## src/rtl/vec_pkg.sv

```systemverilog
// Shared constants, opcode and state encodings for the vector load/store unit.
// Purely declarative; no logic, no latency, no flow control.
package vec_pkg;

  localparam int LANES     = 16;
  localparam int DW        = 16;
  localparam int AW        = 16;
  localparam int DEPTH     = 1024;
  localparam int BW        = LANES * DW;
  localparam int LAST_BASE = DEPTH - LANES;

  typedef enum logic [1:0] {
    OP_VLD = 2'b00,
    OP_VST = 2'b01,
    OP_SLD = 2'b10,
    OP_SST = 2'b11
  } op_e;

  typedef enum logic [1:0] {
    ST_IDLE,
    ST_RD,
    ST_WR,
    ST_RESP
  } lsu_state_e;

  // Request fields kept past the accept edge; the address lives in mem_a_q.
  typedef struct packed {
    op_e           op;
    logic [DW-1:0] wdata0;
  } req_t;

  // A base is legal only if the whole LANES-word block fits below DEPTH.
  function automatic logic addr_in_range(input logic [AW-1:0] addr);
    return addr <= AW'(LAST_BASE);
  endfunction

endpackage

```

## src/rtl/vec_lsu_lane_reverse.sv

```systemverilog
// Swaps word order across LANES lanes: out lane i takes in lane LANES-1-i.
// Combinational, zero latency, no flow control.
module lane_reverse
  import vec_pkg::*;
(
  input  logic [BW-1:0] in_dat,
  output logic [BW-1:0] out_dat
);

  always_comb begin
    out_dat = '0;
    for (int i = 0; i < LANES; i++) begin
      out_dat[i*DW +: DW] = in_dat[(LANES-1-i)*DW +: DW];
    end
  end

endmodule

```

## src/rtl/vec_lsu.sv

```systemverilog
// Vector LSU: one request in flight, drives a 16-word single-port memory; SST is read-modify-write.
// Accept->resp_valid: VLD/SLD/VST 2, SST 3, range error 1; req_ready only in IDLE, resp held until resp_ready.
module vec_lsu
  import vec_pkg::*;
(
  input  logic          clk,
  input  logic          rst,
  input  logic          req_valid,
  output logic          req_ready,
  input  logic [1:0]    req_op,
  input  logic [AW-1:0] req_addr,
  input  logic [BW-1:0] req_wdata,
  output logic          resp_valid,
  input  logic          resp_ready,
  output logic [BW-1:0] resp_rdata,
  output logic          resp_err,
  output logic          mem_we,
  output logic [AW-1:0] mem_a,
  output logic [BW-1:0] mem_wd,
  input  logic [BW-1:0] mem_rd
);

  lsu_state_e    state_q, state_d;
  req_t          req_q, req_d;
  logic          req_ready_q, req_ready_d;
  logic          resp_valid_q, resp_valid_d;
  logic          resp_err_q, resp_err_d;
  logic [BW-1:0] resp_rdata_q, resp_rdata_d;
  logic          mem_we_q, mem_we_d;
  logic [AW-1:0] mem_a_q, mem_a_d;
  logic [BW-1:0] mem_wd_q, mem_wd_d;
  logic [BW-1:0] rd_norm;
  logic          accept;

  // Memory returns the word at A in the top lane; normalise so lane i = word A+i.
  lane_reverse u_rev (
    .in_dat  (mem_rd),
    .out_dat (rd_norm)
  );

  assign accept = req_valid & req_ready_q;

  always_comb begin
    state_d      = state_q;
    req_d        = req_q;
    req_ready_d  = req_ready_q;
    resp_valid_d = resp_valid_q;
    resp_err_d   = resp_err_q;
    resp_rdata_d = resp_rdata_q;
    mem_we_d     = 1'b0;
    mem_a_d      = mem_a_q;
    mem_wd_d     = mem_wd_q;

    case (state_q)
      ST_IDLE: begin
        if (accept) begin
          req_d.op     = op_e'(req_op);
          req_d.wdata0 = req_wdata[DW-1:0];
          mem_a_d      = req_addr;
          req_ready_d  = 1'b0;
          if (!addr_in_range(req_addr)) begin
            state_d      = ST_RESP;
            resp_valid_d = 1'b1;
            resp_err_d   = 1'b1;
            resp_rdata_d = '0;
          end else if (op_e'(req_op) == OP_VST) begin
            state_d  = ST_WR;
            mem_we_d = 1'b1;
            mem_wd_d = req_wdata;
          end else begin
            state_d = ST_RD;
          end
        end
      end

      ST_RD: begin
        if (req_q.op == OP_SST) begin
          // Write the block back with only word 0 replaced.
          state_d  = ST_WR;
          mem_we_d = 1'b1;
          mem_wd_d = {rd_norm[BW-1:DW], req_q.wdata0};
        end else begin
          state_d      = ST_RESP;
          resp_valid_d = 1'b1;
          resp_err_d   = 1'b0;
          resp_rdata_d = (req_q.op == OP_SLD) ? {{(BW-DW){1'b0}}, rd_norm[DW-1:0]} : rd_norm;
        end
      end

      ST_WR: begin
        state_d      = ST_RESP;
        resp_valid_d = 1'b1;
        resp_err_d   = 1'b0;
        resp_rdata_d = '0;
      end

      ST_RESP: begin
        if (resp_ready) begin
          state_d      = ST_IDLE;
          resp_valid_d = 1'b0;
          req_ready_d  = 1'b1;
        end
      end

      default: begin
        state_d      = ST_IDLE;
        req_ready_d  = 1'b1;
        resp_valid_d = 1'b0;
      end
    endcase
  end

  always_ff @(posedge clk or posedge rst) begin
    if (rst) begin
      state_q      <= ST_IDLE;
      req_q        <= '{op: OP_VLD, wdata0: '0};
      req_ready_q  <= 1'b1;
      resp_valid_q <= 1'b0;
      resp_err_q   <= 1'b0;
      resp_rdata_q <= '0;
      mem_we_q     <= 1'b0;
      mem_a_q      <= '0;
      mem_wd_q     <= '0;
    end else begin
      state_q      <= state_d;
      req_q        <= req_d;
      req_ready_q  <= req_ready_d;
      resp_valid_q <= resp_valid_d;
      resp_err_q   <= resp_err_d;
      resp_rdata_q <= resp_rdata_d;
      mem_we_q     <= mem_we_d;
      mem_a_q      <= mem_a_d;
      mem_wd_q     <= mem_wd_d;
    end
  end

  assign req_ready  = req_ready_q;
  assign resp_valid = resp_valid_q;
  assign resp_err   = resp_err_q;
  assign resp_rdata = resp_rdata_q;
  assign mem_we     = mem_we_q;
  assign mem_a      = mem_a_q;
  assign mem_wd     = mem_wd_q;

endmodule

```

## config.mk

```make
export PLATFORM = asap7
export DESIGN_NAME = vec_lsu
export DESIGN_NICKNAME = d
export VERILOG_FILES = /design/src/rtl/vec_pkg.sv /design/src/rtl/vec_lsu_lane_reverse.sv /design/src/rtl/vec_lsu.sv
export SDC_FILE = /design/constraint.sdc
export NUM_CORES = 2
export LEC_CHECK = 0
export BUFFER_PORTS_ARGS = -buffer_cell BUFx2_ASAP7_75t_R
export CAP_MARGIN = 20
export CORE_AREA = 1 1 35.6 35.8
export CORNER = BC
export CTS_BUF_LIST = BUFx16f_ASAP7_75t_R
export DETAILED_ROUTE_END_ITERATION = 8
export DIE_AREA = 0 0 36.6 36.8
export PLACE_DENSITY = 0.7
export RECOVER_POWER = 100
export SYNTH_ARGS = -nofsm -noshare
export SYNTH_HDL_FRONTEND = slang
export SYNTH_SLANG_ARGS = --single-unit
export TNS_END_PERCENT = 50
```

## constraint.sdc

```tcl
# times in ps, capacitances in fF
create_clock -name clk -period 1630 [get_ports clk]
set_input_delay 0 -clock clk [delete_from_list [all_inputs] [get_ports clk]]
set_output_delay 0 -clock clk [all_outputs]
set_load 5 [all_outputs]
```

==> flow_summary.json <==
{
  "synth_top_area_share_pct": 51.3,
  "crit_end": "mem_wd[67]$_DFFE_PP0P_",
  "vias_per_cell": 7.07,
  "relSlewSlack_pct": -59.9,
  "max_freq_ghz": 1.01,
  "r2r_end": "mem_wd[67]$_DFFE_PP0P_",
  "syn_area_sq_um": 408,
  "coreArea_sq_um": 1190,
  "start_util_pct": 34.1,
  "outcome": "complete, but fails checks",
  "cp-start-kind": "flip-flop",
  "synth_top_cell_by_area": "DFFASRHQNx1",
  "power.density_nw_per_um2": 1240,
  "rsz0062_at_grt": "no",
  "startpoint": "state_q[0]$_DFFE_PP0P_",
  "syn_inst": 2990,
  "path_class": "reg -> reg",
  "hold_viol": 44,
  "nNetsFinal": 7048,
  "path_max_fanout": 76,
  "cts_tree": "done",
  "setup_violations": 0,
  "synth_cell_types": 26,
  "grt_use_total_pct": 13.6,
  "fp.dieH_um": 36.8,
  "area_growth_pct": 62.8,
  "clock-sinks": 552,
  "die_w_um": 36.6,
  "ant_nets": 0,
  "clock_latency_ps": 78,
  "dp_hpwl_um": 10600,
  "drive_above_1_share_pct": 58.4,
  "fin_setup_tns_ps": 0,
  "first_iter_violations": 1434,
  "wirelength_um": 18300,
  "num_rows": 128,
  "globalplace.congestion": 0.623,
  "r2r_cells": 9,
  "tightest_slew_ps": 512,
  "timing.final.crit_period_ps": 987,
  "worstPathArrival_ps": 1051,
  "overflow": 0,
  "wl_per_cell_um": 2.67,
  "failed_checks": "hold timing, capacitance limit, slew limit",
  "drtPass1Iterations": 6,
  "synthTopCellsByArea": "DFFASRHQNx1, AO21x1, OA21x2",
  "io_pins": 1066,
  "p_leak_nw": 396,
  "yosysSeqAreaShare_pct": 51.3,
  "htree_levels": 1,
  "ys_warn_count": 1,
  "synth_seq_cells": 552,
  "port_buffers": 1065,
  "clock-root-buffer": "BUFx16f",
  "cap_violations": 6,
  "timing.rr.start": "state_q[0]$_DFFE_PP0P_",
  "r2r_slack_ps": 643,
  "timing.hold.ws_ps": -23.0,
  "diodes": 0,
  "drc_errors": 0,
  "finalCritPeriodShare_pct": 60.5,
  "grt_pass1_vias": 36500,
  "min_path_type": "in -> reg",
  "clkTransAtPathRegs_ps": 18,
  "grt_max_degree": 123,
  "peakVddDrop_mv": 0.897,
  "grt_pass1_wl_um": 22700,
  "cts-buffers-inserted": 31,
  "clock_skew_ps": 16.3,
  "cp.required_ps": 1695,
  "crit_path_end_kind": "flip-flop",
  "dieArea_sq_um": 1350,
  "cts_resized": 0,
  "vias": 48500,
  "clockBufferDepth": 3,
  "slew_violations": 597,
  "avgSynthCellArea_sq_um": 0.136
}
## report_power, final
part	switching, mW	leakage [nW]	internal (mW)
Sequential	0.00146	55.7	0.286
Combinational	0.0678	329	0.0886
Clock	0.196	11.1	0.182
## sequential cells by signal (all words and copies together) (netlist names)
| name | cells |
|---|---|
| mem_a | 16 |
| mem_wd | 256 |
| mem_we | 1 |
| req_q | 18 |
| req_ready | 1 |
| resp_err | 1 |
| resp_rdata | 256 |
| resp_valid | 1 |
| state_q | 2 |
## layer usage
| metal | share of wire (%) | up-vias | global-route usage (%) | routed length [um] |
|---|---|---|---|---|
| M7 | 0.14 | - | 0.0740 | 25 |
| M6 | 0.12 | 10 | 0.00457 | 22 |
| M5 | 6.8 | 46 | 4.83 | 1240 |
| M4 | 18 | 1245 | 6.00 | 3370 |
| M3 | 50 | 6398 | 28.4 | 9090 |
| M2 | 25 | 24500 | 27.5 | 4570 |
| M1 | - | 16300 | - | - |
## layout make-up
type,count,area [sq um]
repair buffers,3201,234
tie cells,552,24.1
well taps,321,9.36
multi-input cells,1634,152
clock inverters,25,2.01
clock buffers,31,9.94
inverters,542,23.7
flip-flops and latches,552,209
fillers,4737,530
## cells by family after synthesis
| family | after synthesis | share of synthesized area, % |
|---|---|---|
| flip-flops | 552 | 51.3 |
| AO/OA/AOI/OAI | 815 | 18.7 |
| buffers and inverters | 803 | 11.5 |
| AND/OR/NAND/NOR | 819 | 18.5 |
| other | 1 | 0.0107 |
## synth_stat cells
cell type      n
NAND2x1       37
AND3x1       240
OR3x1          3
NOR2x1        16
OA21x2       278
BUFx6f        26
DFFASRHQNx1  552
BUFx3         53
BUFx4f        23
OA31x2         1
AND2x2        17
AO21x2        31
AO21x1       501
OR5x1          1
OAI21x1        2
OR4x1          4
AO33x2         1
INVx1        541
AO32x1         1
TIEHIx1        1
INVx2          1
BUFx12f        2
AND4x1       259
BUFx2        157
NAND2x2        1
OR2x2        241
## metrics by stage
step	utilization (%)	cell area (sq um)	setup WS [ps]	std cells	total power [mW]
after floorplan	-	432	210	3541	0.337
after global placement	41.8	500	1107	4702	0.372
after detailed placement	41.8	500	1100	4702	0.372
after CTS	48.7	581	1067	5711	0.770
after global routing	55.6	664	628	6858	0.837
final	55.6	664	643	6858	0.822
## placed cells by master, fill, tap and decap left out, types with 36 or more instances in the layout
cell	netlist	final
AND3x1	240	240
AND4x1	259	259
AO21x1	501	501
BUFx2	157	3181
DFFASRHQNx1	552	552
INVx1	541	551
NAND2x1	37	36
OA21x2	278	278
OR2x2	241	241
TIEHIx1	1	552
## repair_timing
action,4_1_cts,5_1_grt
setup buffers,0,0
hold buffers,953,1145
endpoints found under the hold margin,611,376
## how the worst min path moves through the flow
| stage | start | slack, ps | endpoint | depth (start not counted) |
|---|---|---|---|---|
| global placement | req_addr[9] | 18 | mem_a[9]$_DFFE_PP0P_ | 2 |
| global route | req_addr[2] | -26 | mem_a[2]$_DFFE_PP0P_ | 5 |
| detailed placement | req_addr[1] | 18 | mem_a[1]$_DFFE_PP0P_ | 2 |
| CTS | req_wdata[187] | -49 | mem_wd[187]$_DFFE_PP0P_ | 4 |
| finish | req_wdata[8] | -23 | req_q[8]$_DFFE_PP0P_ | 5 |
| floorplan | req_addr[0] | 5 | mem_a[0]$_DFFE_PP0P_ | 1 |
## critical path: stages (launching register included)
cell and delay [ps]:
DFFASRHQNx1 54, NAND2x1 19, OR3x1 183, OA31x2 111, INVx1 164, BUFx2 80, BUFx2 58, BUFx2 87
OA21x2 39, BUFx2 15
Power figures use the tool's default switching activity.
